File: config.mk
export PLATFORM = ihp-sg13g2
export DESIGN_NAME = ramp_sequencer
export DESIGN_NICKNAME = d
export VERILOG_FILES = /design/src/rtl/ramp_sequencer_pkg.sv /design/src/rtl/ramp_sequencer_counter.sv /design/src/rtl/ramp_sequencer.sv
export SDC_FILE = /design/constraint.sdc
export NUM_CORES = 1
export LEC_CHECK = 0
export ABC_CLOCK_PERIOD_IN_PS = 1950
export BUFFER_PORTS_ARGS = -buffer_cell sg13g2_buf_2
export CAP_MARGIN = 20
export CORE_MARGIN = 20
export CORE_UTILIZATION = 42
export CTS_CLUSTER_SIZE = 4
export DETAILED_ROUTE_END_ITERATION = 16
export SLEW_MARGIN = 20
export SYNTH_ARGS = -nofsm -noshare
export SYNTH_HDL_FRONTEND = slang
export SYNTH_HIERARCHICAL = 1
export SYNTH_SLANG_ARGS = --single-unit
File: constraint.sdc
create_clock -name CLOCK -period 1.95 [get_ports CLOCK]
set_clock_uncertainty 0.15 [all_clocks]
set_input_delay 0.0975 -clock CLOCK [delete_from_list [all_inputs] [get_ports CLOCK]]
set_output_delay 0.0975 -clock CLOCK [all_outputs]
set_load 0.005 [all_outputs]
File: src/rtl/ramp_sequencer_pkg.sv
// ---------------------------------------------------------------------------
// ramp_sequencer_pkg
//   Shared definitions for the ramp sequencer slice: FSM state encoding and
//   counter direction codes. Imported by the counter and the sequencer.
// ---------------------------------------------------------------------------
package ramp_sequencer_pkg;

  typedef enum logic {
    ST_IDLE = 1'b0,
    ST_RUN  = 1'b1
  } state_t;

  localparam logic DIR_UP   = 1'b1;
  localparam logic DIR_DOWN = 1'b0;

endpackage

File: src/rtl/ramp_sequencer_counter.sv
// ---------------------------------------------------------------------------
// ramp_sequencer_counter
//   Saturating up/down counter. Counts one LSB per enabled cycle in the
//   direction given by CONTROL, clamping at 0 and at all-ones.
// Ports
//   CLOCK    in   1     rising-edge clock
//   RESET_N  in   1     asynchronous active-low reset (COUNT -> 0)
//   ENABLE   in   1     step this cycle
//   CONTROL  in   1     DIR_UP = count up, DIR_DOWN = count down
//   COUNT    out  SIZE  current value
// ---------------------------------------------------------------------------
module ramp_sequencer_counter
  import ramp_sequencer_pkg::*;
#(
  parameter int SIZE = 4
) (
  input  logic            CLOCK,
  input  logic            RESET_N,
  input  logic            ENABLE,
  input  logic            CONTROL,
  output logic [SIZE-1:0] COUNT
);

  // NOTE: sequential state uses non-blocking (<=) so every register samples
  // its inputs from before the edge, independent of statement order.
  always_ff @(posedge CLOCK or negedge RESET_N) begin
    if (!RESET_N) begin
      COUNT <= '0;
    end else if (ENABLE) begin
      if (CONTROL == DIR_UP) begin
        if (COUNT != '1) COUNT <= COUNT + SIZE'(1);
      end else begin
        if (COUNT != '0) COUNT <= COUNT - SIZE'(1);
      end
    end
  end

endmodule

File: src/rtl/ramp_sequencer.sv
// ---------------------------------------------------------------------------
// ramp_sequencer
//   Ramps the saturating counter from its current value to a commanded
//   target, one LSB per step, with a programmable dwell of D idle cycles
//   between steps (steps are D+1 cycles apart). Commands use valid/ready;
//   completion is a registered one-cycle DONE pulse. ABORT stops a ramp
//   with the count held and no DONE.
// Ports
//   CLOCK       in   1        rising-edge clock
//   RESET       in   1        asynchronous active-high reset
//   CMD_VALID   in   1        command present
//   CMD_READY   out  1        high only in IDLE
//   CMD_TARGET  in   SIZE     target count value
//   CMD_DWELL   in   DWELL_W  idle cycles between steps
//   ABORT       in   1        stop an active ramp (ignored in IDLE)
//   COUNT       out  SIZE     counter value
//   DIR         out  1        registered direction of the last step
//   BUSY        out  1        high while ramping
//   DONE        out  1        one-cycle pulse when the target is reached
// ---------------------------------------------------------------------------
module ramp_sequencer
  import ramp_sequencer_pkg::*;
#(
  parameter int SIZE    = 4,
  parameter int DWELL_W = 4
) (
  input  logic               CLOCK,
  input  logic               RESET,
  input  logic               CMD_VALID,
  output logic               CMD_READY,
  input  logic [SIZE-1:0]    CMD_TARGET,
  input  logic [DWELL_W-1:0] CMD_DWELL,
  input  logic               ABORT,
  output logic [SIZE-1:0]    COUNT,
  output logic               DIR,
  output logic               BUSY,
  output logic               DONE
);

  state_t             state, state_next;
  logic [SIZE-1:0]    target;
  logic [DWELL_W-1:0] dwell;
  logic [DWELL_W-1:0] timer;
  logic               step_en;
  logic               control;
  logic               done_next;
  logic               accept;
  logic               at_target;

  assign CMD_READY = (state == ST_IDLE);
  assign BUSY      = (state == ST_RUN);
  assign accept    = CMD_VALID & CMD_READY;
  assign at_target = (COUNT == target);

  // NOTE: every signal driven here gets a default first, so no path through
  // the case leaves one unassigned and no latch is inferred.
  always_comb begin
    state_next = state;
    step_en    = 1'b0;
    done_next  = 1'b0;
    control    = (target > COUNT) ? DIR_UP : DIR_DOWN;
    case (state)
      ST_IDLE: begin
        if (accept) state_next = ST_RUN;
      end
      ST_RUN: begin
        // Completion has priority over ABORT in the same cycle.
        if (at_target) begin
          state_next = ST_IDLE;
          done_next  = 1'b1;
        end else if (ABORT) begin
          state_next = ST_IDLE;
        end else if (timer == '0) begin
          step_en = 1'b1;
        end
      end
      default: state_next = ST_IDLE;
    endcase
  end

  always_ff @(posedge CLOCK or posedge RESET) begin
    if (RESET) begin
      state  <= ST_IDLE;
      DONE   <= 1'b0;
      DIR    <= DIR_DOWN;
      target <= '0;
      dwell  <= '0;
      timer  <= '0;
    end else begin
      state <= state_next;
      DONE  <= done_next;
      if (step_en) DIR <= control;
      if (accept) begin
        target <= CMD_TARGET;
        dwell  <= CMD_DWELL;
      end
      // Timer reloads with the dwell on each step and counts down to zero;
      // the next step fires once it reaches zero.
      if (accept)                           timer <= '0;
      else if (step_en)                     timer <= dwell;
      else if (BUSY && (timer != '0))       timer <= timer - DWELL_W'(1);
    end
  end

  ramp_sequencer_counter #(
    .SIZE (SIZE)
  ) u_counter (
    .CLOCK   (CLOCK),
    .RESET_N (~RESET),
    .ENABLE  (step_en),
    .CONTROL (control),
    .COUNT   (COUNT)
  );

endmodule

==> results of run 1 <==
==> placed cells by master (no fill, tap or decap), drive strengths merged, types with 6 or more instances in the layout <==
master / instances
mux2: 9
dlygate4sd3: 10
nand2: 8
nor2: 7
o21ai: 9
buf: 34
nand2b: 7
inv: 10
dfrbpq: 19
a21oi: 6
==> worst max-delay path by stage <==
| stage | from | to | slack (ps) | cells after the start |
|---|---|---|---|---|
| 2_1_floorplan | u_counter/COUNT[2] | u_counter/COUNT[1] | 570 | 7 |
| 3_3_place_gp | u_counter/COUNT[1] | u_counter/COUNT[1] | 480 | 7 |
| 3_5_place_dp | u_counter/COUNT[3] | u_counter/COUNT[2] | 450 | 9 |
| 4_1_cts | u_counter/COUNT[1] | u_counter/COUNT[2] | 410 | 8 |
| 5_1_grt | u_counter/COUNT[1] | u_counter/COUNT[2] | 320 | 8 |
| 6_report | u_counter/COUNT[1] | u_counter/COUNT[2] | 410 | 8 |
==> metal layers <==
metal / vias to the layer above / share of wire [%] / GRT usage (%)
Metal3: 16 / 46 / 7.283
Metal2: 398 / 53 / 11.60
Metal4: 0 / 1.6 / 0
Metal1: 471 / - / -
Metal5: - / 0 / 0
==> cell families after synthesis <==
kind of cell,count (synthesis),share of synthesized area [%]
compound gates,21,11.66
xor+xnor,4,3.083
buf+inv,12,5.010
flops,19,49.42
mux,9,8.671
simple gates,41,22.16
==> area by class of cell <==
class | instances | area [µm²] | area share [%]
Sequential cell | 19 | 930.8 | 40.52
Multi-Input combinational cell | 75 | 858.2 | 37.36
Timing Repair Buffer | 39 | 408.2 | 17.77
Inverter | 9 | 48.99 | 2.133
Clock buffer | 5 | 45.36 | 1.975
Clock inverter | 1 | 5.443 | 0.2370
==> metrics by stage <==
step / setup WS [ps] / hold slack [ps]
finish: 412.1 / 115.5
global route: 315.6 / 125.6
detailed placement: 449.1 / 132.1
global placement: 478.9 / 130.2
CTS: 413.7 / 3.887
floorplan: 572.6 / 75.77
==> power groups by stage <==
stage                     registers (W)  clock network, W  logic, W
after detailed placement       0.000804                 0  0.000472
after CTS                      0.000795          0.000140  0.000487
after global placement         0.000798                 0  0.000465
after global routing           0.000812          0.000156  0.000542
final                          0.000794          0.000138  0.000488
after floorplan                0.000789                 0  0.000346
==> state kept, by name, indices dropped and copies added, names as in the netlist <==
name / cells
u_counter/COUNT: 4
target: 4
dwell: 4
DONE: 1
timer: 4
DIR: 1
BUSY: 1
==> timing repair <==
item | CTS | global route
endpoints found under the hold margin | 9 | 1
gates resized for setup | 0 | 0
hold buffers | 9 | 1
==> flow_summary.ini, run 1 <==
[timing]
setup_viol = 0
tightest_slew_ps = 420.8
timing.fmax_ghz = 0.6502
fanout_violations = 0
final.setup.tns_ps = 0
final_hold_viol_count = 0
relSlewSlack_pct = 83.22
rsz0062_at_grt = no
finalCriticalPeriod_ps = 1538
fin_crit_sh_pct = 78.87
slew_violations = 0

[placement]
dpl_cell_area_mm2 = 0.002083
port_buffers = 19
gp_congestion = 0.4889
hpwl_um = 2587
dp.cells = 132

[pwr]
power_leakage_nw = 136.4
seqPwrFrac_pct = 55.9
irDropWorstVdd_v = 0.003207
swShare_pct = 29.05
clockPowerShare_pct = 9.7
switchingPower_w = 0.0004125
p_per_area_mw_per_mm2 = 618.3
internal_power_w = 0.001008
p_total_w = 0.001420
pwr-share-comb_pct = 34.4

[worst_setup_path]
cp_num_buf_inv = 2
worstPathMaxFanout = 8
r2r_start = u_counter/COUNT[1]
crit_family = simple AND/OR/NAND/NOR gates
worstPathRequired_ps = 1880
cpMostUsedCell = nor4_2
crit_arrival_ps = 1470
cpMaxStageDelayCell = dfrbpq_1
crit_path_end_kind = flop
r2r_cells = 8
max_stage_delay_ps = 290
timing.reg2reg.setup_slack_ps = 410
reg2reg_to = u_counter/COUNT[2]
crit_chain = xor2_1 -> nor4_2 -> nor4_2 -> buf_1 -> inv_1 -> nor4_1 -> a221oi_1 -> nand2_1
crit_path_start_kind = flop
crit_type = flop to flop

[status]
outcome = complete, no violations

[clock_tree]
clock_path_buffers = 2
cts_setup_buffers = 0
path_clk_slew_ps = 60
cts_tree = done
cts.sink_count = 19
clockRootBuffer = buf_2
insertion_delay_ps = 190
h-tree-depth = 2
cts_inserted_buffers = 5

[yosys]
synth-seq-cells = 19
syn_nets = 118
yosys.area.top_type = dfrbpq_1
synth_commonest_cells = dfrbpq_1 (19), inv_1 (9), mux2_1 (9), o21ai_1 (9), nand2_1 (8)
synthesis.area_mm2 = 0.001883
synth.area.top_cells = dfrbpq_1 (49%), mux2_1 (8.7%), o21ai_1 (4.3%), a221oi_1 (3.1%), nand2_1 (3.1%)
avgSynthCellArea_um2 = 17.77
synth_top_area_share_pct = 49.42
ys_seq_area_share_pct = 49.42
ys_warn_count = 4
syn_inst = 106
synth_ff_type = dfrbpq_1
ys_types = 26
yosys.cell_count.top_type = dfrbpq_1

[layout]
nets = 161
syn2layout_area_growth_pct = 21.97
final_util_pct = 53.58
final_cell_area_mm2 = 0.002297
drive_gt1_share_pct = 20.95
n_fill_cell = 249
fin_cells = 148
n_antenna_cell = 0

[routing]
metal2Wirelength_um = 1761
num_vias = 885
wl_metal4_um = 54
drt-pass1-iter-count = 4
drc_errors = 0
wirelength_um = 3348
drtAntennaViolNets = 0
wl_per_cell_um = 22.62
wl_metal3_um = 1533
avgViaCountPerCell = 5.980
drtIter0Drc = 56

[global_routing]
antenna_found_initial = 0
groute.usage.overall_pct = 4.583
grt_pass1_vias = 931
grt-ovfl-total = 0
grt_max_degree = 9
grt_pass1_wl_um = 5616

[floorplan]
ios = 20
core_area_mm2 = 0.004287
std_cell_rows = 17
dieArea_mm2 = 0.01144
die_height_um = 107.0
taps = 0
die_w_um = 107.0
start_util_pct = 43.93

[job]
cap_violations = 0

[worst_hold_path]
min_path_type = input pin to asynchronous set/reset pin
Power figures use the tool's default switching activity.
==> run 2, diff against run 1 <==
--- a/config.mk
+++ b/config.mk
@@ -5,7 +5,7 @@
 export SDC_FILE = /design/constraint.sdc
 export NUM_CORES = 1
 export LEC_CHECK = 0
-export ABC_CLOCK_PERIOD_IN_PS = 1950
+export ABC_CLOCK_PERIOD_IN_PS = 1550
 export BUFFER_PORTS_ARGS = -buffer_cell sg13g2_buf_2
 export CAP_MARGIN = 20
 export CORE_MARGIN = 20
==> constraint.sdc (replaced) <==
create_clock -name CLOCK -period 1.55 [get_ports CLOCK]
set_clock_uncertainty 0.15 [all_clocks]
set_input_delay 0.0775 -clock CLOCK [delete_from_list [all_inputs] [get_ports CLOCK]]
set_output_delay 0.0775 -clock CLOCK [all_outputs]
set_load 0.005 [all_outputs]
==> flow_summary.ini, run 2 (synthesis results as in run 1) <==
[timing]
relSlewSlack_pct = 91.23
fanout_violations = 0
finalCriticalPeriod_ps = 1440
tightest_slew_ps = 219.9
final.setup.tns_ps = 0
fin_crit_sh_pct = 92.89
timing.fmax_ghz = 0.6945
slew_violations = 0
final_hold_viol_count = 0
rsz0062_at_grt = no
setup_viol = 0

[worst_setup_path]
crit_path_end_kind = flop
r2r_start = u_counter/COUNT[1]
crit_arrival_ps = 1370
crit_chain = xor2_1 -> nor4_2 -> nor4_2 -> buf_2 -> o21ai_1 -> a221oi_1 -> nand2_1
crit_path_start_kind = flop
worstPathMaxFanout = 5
crit_start = u_counter/COUNT[1]
cpMaxStageDelayCell = dfrbpq_1
crit_type = flop to flop
cpMostUsedCell = nor4_2
worstPathRequired_ps = 1480
max_stage_delay_ps = 240

[job]
cap_violations = 0

[placement]
hpwl_um = 2744
port_buffers = 19
gp_congestion = 0.4904

[clock_tree]
h-tree-depth = 2
clockRootBuffer = buf_2
clock_path_buffers = 2
cts_tree = done
insertion_delay_ps = 190
cts.sink_count = 19
cts_inserted_buffers = 5
path_clk_slew_ps = 60

[routing]
drc_errors = 0
avgViaCountPerCell = 5.974
metal2Wirelength_um = 2022
wl_metal3_um = 1472
wirelength_um = 3584
wl_per_cell_um = 23.58
num_vias = 908
wl_metal4_um = 89
drtIter0Drc = 52
drt-pass1-iter-count = 4
drtAntennaViolNets = 0

[global_routing]
grt_pass1_wl_um = 5536
grt_max_degree = 9
groute.usage.overall_pct = 4.659
antenna_found_initial = 0
grt-ovfl-total = 0
grt_pass1_vias = 874

[floorplan]
std_cell_rows = 17
die_height_um = 107.0
dieArea_mm2 = 0.01144
ios = 20
core_area_mm2 = 0.004287
die_w_um = 107.0
taps = 0
start_util_pct = 43.93

[layout]
final_cell_mix = buf_2 (26), dfrbpq_1 (16), buf_1 (12)
mostFrequentLayoutCell = buf_2
nets = 165
n_antenna_cell = 0
drive_gt1_share_pct = 25.00
syn2layout_area_growth_pct = 24.47

[pwr]
irDropWorstVdd_v = 0.004379
p_per_area_mw_per_mm2 = 784.0
p_total_w = 0.001838
power_leakage_nw = 132.5

[status]
outcome = complete, no violations

[worst_hold_path]
min_path_type = input pin to flop
hp-start = ABORT
## run 2: changes by cell type in the layout (fill, tap and decap cells not counted)
cell / delta
dlygate4sd3_1: -1
nor4_1: -1
buf_2: +2
buf_1: +2
buf_4: +1
dfrbpq_2: +3
nor4_2: +1
dfrbpq_1: -3
## run 2: timing repair
| action | 4_1_cts | 5_1_grt |
|---|---|---|
| hold endpoints to repair | 9 | 0 |
| resized for setup | 0 | 7 |
| hold buffers | 9 | 0 |
| setup buffers | 0 | 4 |
| endpoints found under the setup margin | 0 | 2 |
## run 2: area by class of cell
class	count	area, µm²
clock buffers	5	45.36
inverters	9	48.99
repair buffers	43	439.1
clock inverters	1	5.443
fillers	244	1943
multi-input cells	75	869.1
flip-flops and latches	19	936.2
## run 2: path summary, 6_finish.rpt
check / endpoint / slack, ps / depth (start not counted)
max: u_counter/COUNT[2] / 110 / 7
min: timer[2] / 10 / 4
max reg2reg: u_counter/COUNT[2] / 110 / 7
min reg2reg: timer[3] / 150 / 2
max in group asynchronous: dwell[3] / 880 / 3
min in group asynchronous: u_counter/COUNT[0] / 100 / 2
## run 2: per-layer routing
| metal | vias to the layer above | share of wire (%) | GRT usage, % |
|---|---|---|---|
| Metal1 | 482 | - | - |
| Metal2 | 402 | 56 | 12.56 |
| Metal3 | 24 | 41 | 6.826 |
| Metal4 | 0 | 2.5 | 0 |
| Metal5 | - | 0 | 0 |
## run 2: worst max-delay path: cells and delay by family, from the launching register on
family          cells  cell delay [ps]
flops               1              240
buf+inv             1              160
compound gates      2              250
xor+xnor            1              150
simple gates        3              400
## run 2: power by group
group          switching [W]  internal, W  total, W
Sequential         0.0000878     0.000900  0.000988
Clock               0.000106    0.0000661  0.000172
Combinational       0.000346     0.000332  0.000678
## run 2: per-stage QoR
stage | util, % | instance area, µm² | hold slack [ps] | instances | setup WS [ps]
finish | 54.68 | 2344 | 10.17 | 152 | 110.2
global route | 54.68 | 2344 | 0.2157 | 152 | 0.1285
CTS | 53.41 | 2290 | 1.534 | 148 | 18.62
detailed placement | 48.79 | 2092 | 118.6 | 133 | 32.36
global placement | 48.79 | 2092 | 117.1 | 133 | 125.3
floorplan | - | 1883 | 55.77 | 106 | 172.6
==> run 3, diff against run 2 <==
==> constraint.sdc (replaced) <==
create_clock -name CLOCK -period 1.55 [get_ports CLOCK]
set_clock_uncertainty 0.15 [all_clocks]
set_input_delay 0.155 -clock CLOCK [delete_from_list [all_inputs] [get_ports CLOCK]]
set_output_delay 0.155 -clock CLOCK [all_outputs]
set_load 0.005 [all_outputs]
==> flow_summary.ini, run 3 (synthesis results as in run 1) <==
[timing]
final_hold_viol_count = 0
timing.fmax_ghz = 0.6945
slew_violations = 0
tightest_slew_ps = 223.6
final.setup.tns_ps = 0
finalCriticalPeriod_ps = 1440
fanout_violations = 0
relSlewSlack_pct = 91.08
setup_viol = 0
rsz0062_at_grt = no
fin_crit_sh_pct = 92.90

[routing]
wl_per_cell_um = 23.61
drtAntennaViolNets = 0
drc_errors = 0
avgViaCountPerCell = 6.053
drtIter0Drc = 48
drt-pass1-iter-count = 4
wirelength_um = 3565
num_vias = 914

[worst_setup_path]
worstPathRequired_ps = 1480
cpMaxStageDelayCell = dfrbpq_1
crit_chain = xor2_1 -> nor4_2 -> nor4_2 -> buf_2 -> o21ai_1 -> a221oi_1 -> nand2_1
crit_path_end_kind = flop
max_stage_delay_ps = 240
crit_family = simple AND/OR/NAND/NOR gates
crit_arrival_ps = 1370
cpMostUsedCell = nor4_2
cp_num_buf_inv = 1
crit_type = flop to flop
worstPathMaxFanout = 5
crit_path_start_kind = flop

[layout]
syn2layout_area_growth_pct = 23.60
n_fill_cell = 247
n_antenna_cell = 0
mostFrequentLayoutCell = buf_2
final_cell_mix = buf_2 (26), dfrbpq_1 (16), buf_1 (12)
nets = 164
regArea_um2 = 936.2
multiInputGateArea_um2 = 869.1
drive_gt1_share_pct = 25.17
final_cell_area_mm2 = 0.002328

[global_routing]
grt_pass1_wl_um = 5457
groute.usage.overall_pct = 4.593
grt-ovfl-total = 0
grt_max_degree = 9
antenna_found_initial = 0
grt_pass1_vias = 867

[clock_tree]
clock_path_buffers = 2
cts.sink_count = 19
cts_tree = done
clockRootBuffer = buf_2
insertion_delay_ps = 190
cts_inserted_buffers = 5
h-tree-depth = 2
path_clk_slew_ps = 60

[floorplan]
die_height_um = 107.0
start_util_pct = 43.93
die_w_um = 107.0
dieArea_mm2 = 0.01144
core_area_mm2 = 0.004287
std_cell_rows = 17
taps = 0
ios = 20

[placement]
dpl_cell_area_mm2 = 0.002092
gp_congestion = 0.4904
port_buffers = 19
hpwl_um = 2744

[pwr]
power_leakage_nw = 132.9
irDropWorstVdd_v = 0.004387
p_per_area_mw_per_mm2 = 788.5

[worst_hold_path]
min_path_type = input pin to flop

[status]
outcome = complete, no violations

[job]
cap_violations = 0
run 3: cell count changes in the layout (fill, tap and decap cells not counted):
cell / change
dlygate4sd3_1: -1
run 3: worst register-to-register path: cells and delay by family (launching register included):
kind | cells | stage delay (ps)
AOI/OAI and AO/OA | 2 | 240
buffers and inverters | 1 | 160
xor gates and xnor gates | 1 | 150
DFF | 1 | 240
and+or+nand+nor | 3 | 400
run 3: area by class of cell:
| class | count | area share (%) |
|---|---|---|
| clock buffer | 5 | 1.949 |
| clock inverter | 1 | 0.2338 |
| inverter | 9 | 2.104 |
| multi-input combinational | 75 | 37.33 |
| sequential | 19 | 40.22 |
| timing repair buffer | 42 | 18.16 |
run 3: what timing repair did:
action                     in CTS  in global routing
setup endpoints to repair       0                  2
hold buffers                    7                  1
setup buffers                   0                  4
resized for setup               0                  7
hold endpoints to repair        7                  1
run 3: power by group:
group          internal, W  switching (W)  total, W
logic             0.000331       0.000344  0.000675
registers         0.000900      0.0000881  0.000988
clock network    0.0000661       0.000106  0.000172
run 3: final timing paths:
kind | startpoint | end | slack (ps) | depth (start not counted)
max in group asynchronous | RESET | dwell[3] | 800 | 3
setup reg to reg | u_counter/COUNT[1] | u_counter/COUNT[2] | 110 | 7
min in group asynchronous | RESET | u_counter/COUNT[0] | 180 | 2
hold / removal | CMD_VALID | timer[0] | 40 | 3
setup / recovery | u_counter/COUNT[1] | u_counter/COUNT[2] | 110 | 7
hold reg to reg | dwell[3] | timer[3] | 150 | 2
run 3: per-stage QoR:
step	instances	power, W	utilization [%]	worst slack, ps	hold WS, ps
global route	151	0.001947	54.30	0.1285	39.30
global placement	133	0.001595	48.79	125.3	131.6
finish	151	0.001836	54.30	110.1	37.03
detailed placement	133	0.001620	48.79	32.36	140.3
floorplan	106	0.001429	-	172.6	116.1
CTS	146	0.001803	52.64	18.62	1.906
run 3: layer usage:
| metal | wire (µm) | GRT usage [%] | vias up | part of all wire (%) |
|---|---|---|---|---|
| Metal2 | 1967 | 12.25 | 401 | 55 |
| Metal5 | 6 | 0 | - | 0.17 |
| Metal3 | 1472 | 6.826 | 32 | 41 |
| Metal4 | 118 | 0 | 2 | 3.3 |
| Metal1 | - | - | 479 | - |
